$ cat src/rtl/decoder_rst_sequencer_pkg.sv
// Shared definitions for the restart-class sequencer: state encoding,
// RST opcode match pattern and the default vector spacing.
package decoder_rst_sequencer_pkg;

  // State codes double as the xpt phase number.
  typedef enum logic [2:0] {
    ST_IDLE   = 3'd0,
    ST_DEC_HI = 3'd1,
    ST_WR_HI  = 3'd2,
    ST_DEC_LO = 3'd3,
    ST_WR_LO  = 3'd4,
    ST_LOAD   = 3'd5
  } rst_state_t;

  localparam logic [7:0] RST_OPC_MASK  = 8'b1100_0111;
  localparam logic [7:0] RST_OPC_VALUE = 8'b1100_0111;

  localparam int DEFAULT_VEC_STEP = 8;

  function automatic logic is_rst_opcode(input logic [7:0] op);
    return (op & RST_OPC_MASK) == RST_OPC_VALUE;
  endfunction

endpackage

$ cat src/rtl/decoder_rst_vector_gen.sv
// Combinational vector index -> target address (base + index * step).
// Latency: zero cycles; no flow control.
module decoder_rst_vector_gen #(
  parameter int ADDR_W   = 16,
  parameter int VEC_BITS = 3,
  parameter int VEC_STEP = 8,
  parameter int VEC_BASE = 0
) (
  input  logic [VEC_BITS-1:0] index,
  output logic [ADDR_W-1:0]   addr
);

  // Step is a power of two, so the multiply collapses to a shift.
  localparam int STEP_SHIFT = $clog2(VEC_STEP);

  logic [ADDR_W-1:0] base;
  logic [ADDR_W-1:0] offset;

  assign base   = ADDR_W'(VEC_BASE);
  assign offset = ADDR_W'(index) << STEP_SHIFT;
  assign addr   = base + offset;

endmodule

$ cat src/rtl/decoder_rst_sequencer.sv
// Restart sequencer: push PC high/low onto the stack, then load the vector.
// Launch to done in 5 cycles minimum; each mem_ready=0 cycle in a write phase adds one.
module decoder_rst_sequencer
  import decoder_rst_sequencer_pkg::*;
#(
  parameter int ADDR_W   = 16,
  parameter int XPT_W    = 5,
  parameter int VEC_BITS = 3,
  parameter int VEC_STEP = DEFAULT_VEC_STEP,
  parameter int VEC_BASE = 0
) (
  input  logic                clk,
  input  logic                reset,
  input  logic                start,
  input  logic [7:0]          opcode,
  input  logic                irq_take,
  input  logic [VEC_BITS-1:0] irq_vector,
  input  logic                mem_ready,
  output logic                busy,
  output logic [XPT_W-1:0]    xpt,
  output logic                sp_dec,
  output logic                sel_dt_pc_high,
  output logic                sel_dt_pc_low,
  output logic                sel_ad_sp,
  output logic                mem_write,
  output logic                pc_load,
  output logic [ADDR_W-1:0]   pc_vector,
  output logic                done,
  output logic                illegal
);

  rst_state_t          state;
  rst_state_t          state_next;
  logic                launch;
  logic                illegal_set;
  logic                opc_match;
  logic [VEC_BITS-1:0] launch_index;
  logic [ADDR_W-1:0]   vec_addr;
  logic [2:0]          state_bits;

  assign opc_match    = is_rst_opcode(opcode);
  // Interrupt acknowledge wins over a same-cycle decoder request.
  assign launch_index = irq_take ? irq_vector : VEC_BITS'(opcode[5:3]);

  decoder_rst_vector_gen #(
    .ADDR_W   (ADDR_W),
    .VEC_BITS (VEC_BITS),
    .VEC_STEP (VEC_STEP),
    .VEC_BASE (VEC_BASE)
  ) u_vector_gen (
    .index (launch_index),
    .addr  (vec_addr)
  );

  always_comb begin
    state_next  = state;
    launch      = 1'b0;
    illegal_set = 1'b0;
    case (state)
      ST_IDLE: begin
        if (irq_take) begin
          launch = 1'b1;
        end else if (start) begin
          if (opc_match) launch = 1'b1;
          else           illegal_set = 1'b1;
        end
        if (launch) state_next = ST_DEC_HI;
      end
      ST_DEC_HI: state_next = ST_WR_HI;
      ST_WR_HI:  if (mem_ready) state_next = ST_DEC_LO;
      ST_DEC_LO: state_next = ST_WR_LO;
      ST_WR_LO:  if (mem_ready) state_next = ST_LOAD;
      ST_LOAD:   state_next = ST_IDLE;
      default:   state_next = ST_IDLE;
    endcase
  end

  always_ff @(posedge clk) begin
    if (reset) begin
      state     <= ST_IDLE;
      pc_vector <= '0;
      illegal   <= 1'b0;
    end else begin
      state   <= state_next;
      illegal <= illegal_set;
      if (launch) pc_vector <= vec_addr;
    end
  end

  assign state_bits     = state;
  assign xpt            = XPT_W'(state_bits);
  assign busy           = (state != ST_IDLE);
  assign sp_dec         = (state == ST_DEC_HI) || (state == ST_DEC_LO);
  assign sel_dt_pc_high = (state == ST_WR_HI);
  assign sel_dt_pc_low  = (state == ST_WR_LO);
  assign sel_ad_sp      = (state == ST_WR_HI) || (state == ST_WR_LO);
  assign mem_write      = sel_ad_sp;
  assign pc_load        = (state == ST_LOAD);
  assign done           = (state == ST_LOAD);

endmodule

$ cat config.mk
export PLATFORM = ihp-sg13g2
export DESIGN_NAME = decoder_rst_sequencer
export DESIGN_NICKNAME = d
export VERILOG_FILES = /design/src/rtl/decoder_rst_sequencer_pkg.sv /design/src/rtl/decoder_rst_vector_gen.sv /design/src/rtl/decoder_rst_sequencer.sv
export SDC_FILE = /design/constraint.sdc
export NUM_CORES = 1
export LEC_CHECK = 0
export BUFFER_PORTS_ARGS = -buffer_cell sg13g2_buf_2
export CORE_AREA = 22 22 85 88
export CTS_BUF_LIST = sg13g2_buf_2 sg13g2_buf_4 sg13g2_buf_8
export DETAILED_ROUTE_END_ITERATION = 8
export DIE_AREA = 0 0 107 110
export GPL_ROUTABILITY_DRIVEN = 0
export SYNTH_ARGS = -nofsm -noshare
export SYNTH_HDL_FRONTEND = slang
export SYNTH_SLANG_ARGS = --single-unit
$ cat constraint.sdc
create_clock -name clk -period 1.7 [get_ports clk]
set_input_delay 0.17 -clock clk [delete_from_list [all_inputs] [get_ports clk]]
set_output_delay 0.17 -clock clk [all_outputs]
set_load 0.02 [all_outputs]
==> metrics.csv, run 1 <==
metric,value,unit
status,"finished, final reports clean",
largest net degree at the start of global routing,9,
WS Path Type,flop to primary output,
routed length on Metal2,1311,um
highest routed layer,Metal4,
antenna cell count,0,
Routed Antenna Nets,0,
cts-stage hold buffer count,0,
Starting Density,0.2227,
Hold/Removal Path Class,primary input to flop,
Max-slew headroom,0.9092,
fmax,975.4,MHz
DR iter-0 viols,37,
die area,11770,um2
Tapcells,0,
cell area after synthesis,899.9,um2
worst-skew pair later-pin latency,0.15,ns
sequential share of the synthesized area,0.3810,
Die Y-Extent,110,um
total wire length,2698,um
routed len/inst,24.75,um
setup violators final,0,
Ys Warns,1,
CTS Root Cell,buf_2,
"FF+latch count, synth",7,
total setup buffers inserted after CTS,0,
Clock transition at path regs,0.05,ns
Cells after Synth,72,
Setup Skew,0.006222,ns
vias per std cell,4.486,
core footprint,4041,um2
post-synthesis compound-gate area fraction,0.1028,
io pins,46,
DRC errors left,0,
Detail Route Metal4 WL,10,um
simple-gate portion of the synthesized area,0.3266,
Num CTS Buffers,3,
Worst EP arrival,0.86,ns
Max rail drop VDD,1368,uV
Max Slew Vio Count,0,
CTS tree,built,
main combinational cell family by area after synthesis,simple AND/OR/NAND/NOR gates,
share of cells above drive strength 1,0.3303,
CP Launch Type,flop,
DRT Pass-1 Iters,3,
PortBufs,30,
static leakage,0.1785,uW
final net count,126,
via count,489,
synthesis-to-layout area growth,36.29,%
DP HPWL,2384,um
Final Hold Vio Count,0,
multi-input logic area,401.0,um2
Post-CTS Resized,0,
Die W,107,um
fin crit period,1.025,ns
routed wl Metal3,1377,um
Post-Layout Cell Count,109,
Slew @ Worst Pin,0.2277,ns
Sinks on Clock Net,7,
via count of the first global-routing pass,516,
Tot GR Track Use,0.03109,
multiplexer area fraction after synthesis,0,
Reg area,342.9,um2
xor/xnor cell area share of the yosys netlist,0.01613,
setup TNS,0,ns
post-synth cell types,19,
Congestion Overflow GR,0,
fillcell total,289,
total power,539.1,uW
Final Cell Area,1227,um2
first-pass GRT wire length,3758,um
placed insts,105,
H-tree level count,1,
Final period util,0.6031,
Worst setup EP type,primary output,
Cell Rows,17,
Power Dens Cells,439.5,nW/um2
Max Buffers Root-to-Sink,2,
RSZ-0062 raised after global routing,false,
dpl cell area,1194,um2
Maximum Capacitance Violations,0,
mean area per synthesized cell,12.50,um2
initial antenna violation count,0,
CP max FO,8,
CP required,1.53,ns
max-fanout violation count,0,
==> layout make-up <==
cell class	count	area share
multi-input cells	43	0.3269
repair buffers	30	0.2219
clock buffers	3	0.02219
clock inverters	1	0.004438
tie cells	22	0.1302
flip-flops and latches	7	0.2796
inverters	3	0.01479
==> worst max-delay path, stage by stage, from the launching register on <==
cell and delay [ns]:
dfrbpq_1 0.26, nor3_2 0.23, inv_2 0.09, buf_2 0.12
==> cell families after synthesis <==
family | count (synthesis)
simple gates | 33
buf+inv | 20
compound gates | 9
flops | 7
other cells | 2
xor+xnor | 1
==> cell usage after synthesis, drive strengths merged <==
master,count,area share
nor3,2,0.028
buf,17,0.14
inv,3,0.020
and2,1,0.010
dfrbpq,7,0.38
tielo,1,0.0081
nand2b,2,0.026
nand3,10,0.10
a21oi,5,0.050
nor2,9,0.073
nand2,7,0.056
xnor2,1,0.016
a21o,3,0.042
o21ai,1,0.010
and4,2,0.032
tiehi,1,0.0081
==> registers in the layout (all words and copies together) (netlist names) <==
name       flops
illegal        1
pc_vector      3
state          3
==> per-stage QoR <==
step	setup WS [ns]	util	hold slack, ns
after floorplan	0.7654	-	0.2259
after global placement	0.7995	0.2955	0.3170
after detailed placement	0.7782	0.2955	0.3159
after CTS	0.6682	0.3035	0.1541
after global routing	0.5992	0.3035	0.1484
final	0.6747	0.3035	0.1570
==> report_power, final <==
part / switching (uW) / internal [uW]
Sequential: 21.6 / 257
Clock: 39.3 / 36.6
Combinational: 116 / 68.9
Total: 176 / 362
==> worst paths after layout <==
kind / from / end / slack (ns) / depth (start not counted)
setup / recovery: state[2]$_SDFFE_PP0P_ / busy / 0.67 / 3
setup reg to reg: state[2]$_SDFFE_PP0P_ / pc_vector[5]$_SDFFE_PP0P_ / 0.76 / 4
hold / removal: opcode[7] / illegal$_SDFF_PP0_ / 0.16 / 2
hold reg to reg: pc_vector[4]$_SDFFE_PP0P_ / pc_vector[4]$_SDFFE_PP0P_ / 0.34 / 2
==> per-layer routing <==
metal / vias up / GRT usage
Metal5: - / 0
Metal4: 0 / 0
Metal3: 4 / 0.05382
Metal2: 208 / 0.07230
Metal1: 277 / -
==> layout by cell type, fill, tap and decap left out <==
master / instances
nand2b_2: 1
o21ai_1: 1
nor2_1: 9
buf_2: 33
tielo: 15
and4_1: 2
dfrbpq_1: 7
nand3_1: 10
a21o_1: 3
nor3_1: 1
nor3_2: 1
inv_1: 3
xnor2_1: 1
tiehi: 7
nand2_1: 7
inv_2: 1
a21oi_1: 5
and2_1: 1
nand2b_1: 1
No activity file was read; power rests on OpenSTA's default activity.
==> inputs of run 2 (changes only) <==
Clock period 1.7 ns to 0.8 ns, I/O delays scaled along.
==> run 2 against run 1 <==
  * Hold slack worse by 0.085 ns
  * Largest power group is now combinational cells
  * Design area is 22% higher
  * Utilization is 6.8 points higher
  * The flow now finishes with violations (setup timing)
  * Global-route usage is 0.37 points higher
==> metrics.csv, run 2 (same netlist as run 1, synthesis figures left out) <==
metric,value,unit
crit path to,sel_ad_sp,
CP Launch Point,state[1]$_SDFFE_PP0P_,
routed len/inst,25.13,um
Max Buffers Root-to-Sink,2,
Cell Rows,17,
Congestion Overflow GR,0,
vias per std cell,4.227,
Final Cell Area,1501,um2
fin crit period,0.8828,ns
DRT Pass-1 Iters,3,
DP HPWL,2431,um
CTS tree,built,
Hold WS,0.07175,ns
Die W,107,um
routed wl Metal3,1376,um
final setup margin,-0.08280,ns
Final period util,1.104,
worst-skew pair later-pin latency,0.15,ns
Power Dens Cells,940.9,nW/um2
R2R Setup Slk,-0.02,ns
cts-stage hold buffer count,0,
final net count,136,
Maximum Capacitance Violations,0,
first-pass GRT wire length,4176,um
routed length on Metal2,1609,um
dpl cell area,1236,um2
status,finished with violations,
Routed Antenna Nets,0,
synthesis-to-layout area growth,66.73,%
multi-input logic area,430.0,um2
Worst EP arrival,0.80,ns
Num CTS Buffers,3,
Clock transition at path regs,0.04,ns
DRC errors left,0,
Hold/Removal Path Class,primary input to flop,
reg2reg end,pc_vector[5]$_SDFFE_PP0P_,
fillcell total,273,
Starting Density,0.2227,
H-tree level count,1,
FF-to-FF path depth,5,
Reg area,348.4,um2
"commonest non-fill, non-tap cell in the layout",buf_2,
WS Path Type,flop to primary output,
Final Hold Vio Count,0,
top flop regs,"pc_vector: 3 flops, state: 3 flops, illegal: 1 flops",
CP Launch Type,flop,
PortBufs,30,
CP max FO,4,
Die Y-Extent,110,um
RSZ-0062 raised after global routing,true,
io pins,46,
die area,11770,um2
Worst setup EP type,primary output,
most frequent cells in the layout,"buf_2, tielo, nand3_1, buf_8, tiehi",
antenna cell count,0,
failing checks,setup timing,
Sinks on Clock Net,7,
via count of the first global-routing pass,557,
max-fanout violation count,0,
total wire length,2991,um
Detail Route Metal4 WL,5,um
Tot GR Track Use,0.03477,
static leakage,0.1683,uW
setup violators final,8,
Max-slew headroom,0.9536,
fmax,1133,MHz
core footprint,4041,um2
CP required,0.72,ns
via count,503,
Worst R2R Start,state[2]$_SDFFE_PP0P_,
Slew @ Worst Pin,0.1163,ns
share of cells above drive strength 1,0.4370,
Tapcells,0,
Max Slew Vio Count,0,
Max rail drop VDD,6158,uV
DR iter-0 viols,22,
initial antenna violation count,0,
Setup Skew,0.0006286,ns
CTS Root Cell,buf_2,
"worst slack, placed",-0.03594,ns
largest net degree at the start of global routing,8,
total power,1412,uW
[run 2: where the power goes]
part | internal, uW | total (uW) | switching, uW
Sequential | 552 | 580 | 27.6
Clock | 77.6 | 154 | 75.9
Combinational | 342 | 679 | 337
[run 2: how the worst min path moves through the flow]
stage | start | endpoint | slack, ns | cells after the start
finish | opcode[7] | illegal$_SDFF_PP0_ | 0.07 | 2
global route | opcode[7] | illegal$_SDFF_PP0_ | 0.07 | 2
CTS | opcode[7] | illegal$_SDFF_PP0_ | 0.07 | 2
detailed placement | opcode[7] | illegal$_SDFF_PP0_ | 0.23 | 2
global placement | opcode[7] | illegal$_SDFF_PP0_ | 0.23 | 2
floorplan | reset | state[2]$_SDFFE_PP0P_ | 0.14 | 1
[run 2: timing repair]
item,in CTS,in global routing
gates resized for setup,13,12
setup endpoints to repair,11,12
setup buffers,4,1
pin swaps,4,8
[run 2: layout make-up]
type | count | share of cell area
inverters | 3 | 0.02056
clock inverters | 1 | 0.003628
repair buffers | 40 | 0.3325
flip-flops and latches | 7 | 0.2322
tie cells | 22 | 0.1064
multi-input cells | 43 | 0.2866
clock buffers | 3 | 0.01814
[run 2: metrics by stage]
step / utilization / instances / setup TNS, ns
floorplan: - / 92 / -0.08375
global placement: 0.3058 / 110 / -0.003765
detailed placement: 0.3058 / 110 / -0.1018
CTS: 0.3489 / 118 / -0.3110
global route: 0.3714 / 119 / -0.8246
finish: 0.3714 / 119 / -0.4021
[run 2: layer usage]
metal	vias up	track usage	share of wire
Metal5	-	0	0
Metal4	0	0	0.0017
Metal3	2	0.05764	0.46
Metal2	203	0.08415	0.54
Metal1	298	-	-
[run 2: critical path, stage by stage, from the launching register on]
cell      delay [ns]
dfrbpq_2        0.20
buf_8           0.08
nand2b_2        0.13
a21oi_2         0.13
buf_8           0.11
==> inputs of run 3 (changes only) <==
Settings changed: BUFFER_PORTS_ARGS -buffer_cell sg13g2_buf_2 to -buffer_cell sg13g2_buf_4.
==> run 3 against run 2 <==
  * Clock skew about the same
  * Critical path depth stayed put
  * The run still ends with setup timing unresolved
  * Setup slack worse by 0.023 ns
  * Combinational power grew 8.0%
  * Hold slack better by 0.0069 ns
==> metrics.csv, run 3 (same netlist as run 1, synthesis figures left out) <==
metric,value,unit
Tot GR Track Use,0.03774,
DR iter-0 viols,44,
max-fanout violation count,0,
share of cells above drive strength 1,0.4331,
WS Path Type,flop to primary output,
Maximum Capacitance Violations,0,
fmax,1104,MHz
largest net degree at the start of global routing,8,
Final Cell Area,1682,um2
Worst EP arrival,0.83,ns
antenna cell count,0,
hold path depth,2,
DRT Pass-1 Iters,4,
Worst R2R Start,state[1]$_SDFFE_PP0P_,
most numerous cell on the critical path,buf_8,
Die W,107,um
failing checks,setup timing,
Setup Skew,0.0001865,ns
CP max FO,4,
final net count,144,
"commonest non-fill, non-tap cell in the layout",buf_4,
most frequent cells in the layout,"buf_4, tielo, buf_1",
Slew @ Worst Pin,0.1580,ns
via count of the first global-routing pass,603,
Max Slew Vio Count,0,
routed len/inst,24.63,um
cts-stage hold buffer count,0,
Worst setup EP type,primary output,
die area,11770,um2
Crit-path slowest cell,dfrbpq_2,
PortBufs,30,
fillcell total,262,
"worst slack, placed",-0.02678,ns
Power Dens Cells,873.2,nW/um2
total wire length,3128,um
worst-skew pair later-pin latency,0.15,ns
DRC errors left,0,
reg2reg end,pc_vector[3]$_SDFFE_PP0P_,
Clock transition at path regs,0.04,ns
Post-Layout Cell Count,127,
DP HPWL,2433,um
Cell Rows,17,
Sinks on Clock Net,7,
vias per std cell,4.378,
Final Hold Vio Count,0,
Max Buffers Root-to-Sink,2,
initial antenna violation count,0,
fin crit period,0.9055,ns
CTS Root Cell,buf_2,
"critical path, cell by cell",buf_8 > nand2b_2 > a21oi_2 > buf_8,
placed insts,110,
R2R Setup Slk,-0.07,ns
final setup margin,-0.1055,ns
CP required,0.72,ns
Tapcells,0,
dpl cell area,1403,um2
top flop regs,"pc_vector: 3 flops, state: 3 flops, illegal: 1 flops",
Num CTS Buffers,3,
Congestion Overflow GR,0,
Final period util,1.132,
CP Launch Type,flop,
io pins,46,
static leakage,0.1606,uW
Max rail drop VDD,5239,uV
synthesis-to-layout area growth,86.90,%
first-pass GRT wire length,4543,um
worst hold start,opcode[7],
Routed Antenna Nets,0,
CP max stage delay,0.20,ns
RSZ-0062 raised after global routing,true,
Hold/Removal Path Class,primary input to flop,
Hold WS,0.07867,ns
fin util,0.4163,
setup violators final,12,
multi-input logic area,435.5,um2
hold endpoint,illegal$_SDFF_PP0_,
Die Y-Extent,110,um
Reg area,348.4,um2
Starting Density,0.2227,
status,finished with violations,
CTS tree,built,
Max-slew headroom,0.9370,
via count,556,
H-tree level count,1,
core footprint,4041,um2
FF-to-FF path depth,6,
run 3: per-layer routing:
metal / wire, um / up-vias / part of all wire / global-route usage
Metal1: - / 319 / - / -
Metal2: 1726 / 231 / 0.55 / 0.09559
Metal3: 1384 / 6 / 0.44 / 0.05924
Metal4: 16 / 0 / 0.0051 / 0
Metal5: 0 / - / 0 / 0
run 3: repair_timing:
item | in CTS | in global routing
pin swaps | 9 | 4
setup endpoints to repair | 11 | 14
endpoints found under the hold margin | 0 | 0
setup buffers | 11 | 2
gates resized for setup | 16 | 10
run 3: power breakdown:
part / switching (uW) / internal (uW) / total, uW
logic: 347 / 386 / 733
clock network: 78.2 / 77.7 / 156
registers: 27.5 / 552 / 579
run 3: layout make-up:
class                      instances  share of cell area
multi-input combinational         43              0.2589
inverter                           3             0.01187
clock buffer                       3             0.01618
tie                               22             0.09493
timing repair buffer              48              0.4078
sequential                         7              0.2071
clock inverter                     1            0.003236
run 3: through the flow:
stage	setup TNS, ns	total power, uW
finish	-0.7553	1469
global route	-1.610	1545
CTS	-0.4096	1391
detailed placement	-0.07311	1097
global placement	-0.0005957	1088
floorplan	-0.08375	849.3
run 3: how the worst max path moves through the flow:
stage / from / to / slack (ns) / cells past startpoint
floorplan: state[0]$_SDFFE_PP0P_ / pc_vector[3]$_SDFFE_PP0P_ / -0.03 / 5
finish: state[1]$_SDFFE_PP0P_ / sel_ad_sp / -0.11 / 4
global placement: state[1]$_SDFFE_PP0P_ / pc_vector[4]$_SDFFE_PP0P_ / -0.0006 / 4
global route: state[1]$_SDFFE_PP0P_ / sel_ad_sp / -0.16 / 4
detailed placement: state[1]$_SDFFE_PP0P_ / pc_vector[5]$_SDFFE_PP0P_ / -0.03 / 4
CTS: state[2]$_SDFFE_PP0P_ / sel_ad_sp / -0.07 / 4
run 3: worst max-delay path: cells and delay by family (launching register included):
| kind | cells | cell delay (ns) |
|---|---|---|
| flip-flops | 1 | 0.20 |
| buffers and inverters | 2 | 0.20 |
| AO/OA/AOI/OAI | 1 | 0.15 |
| AND/OR/NAND/NOR | 1 | 0.14 |
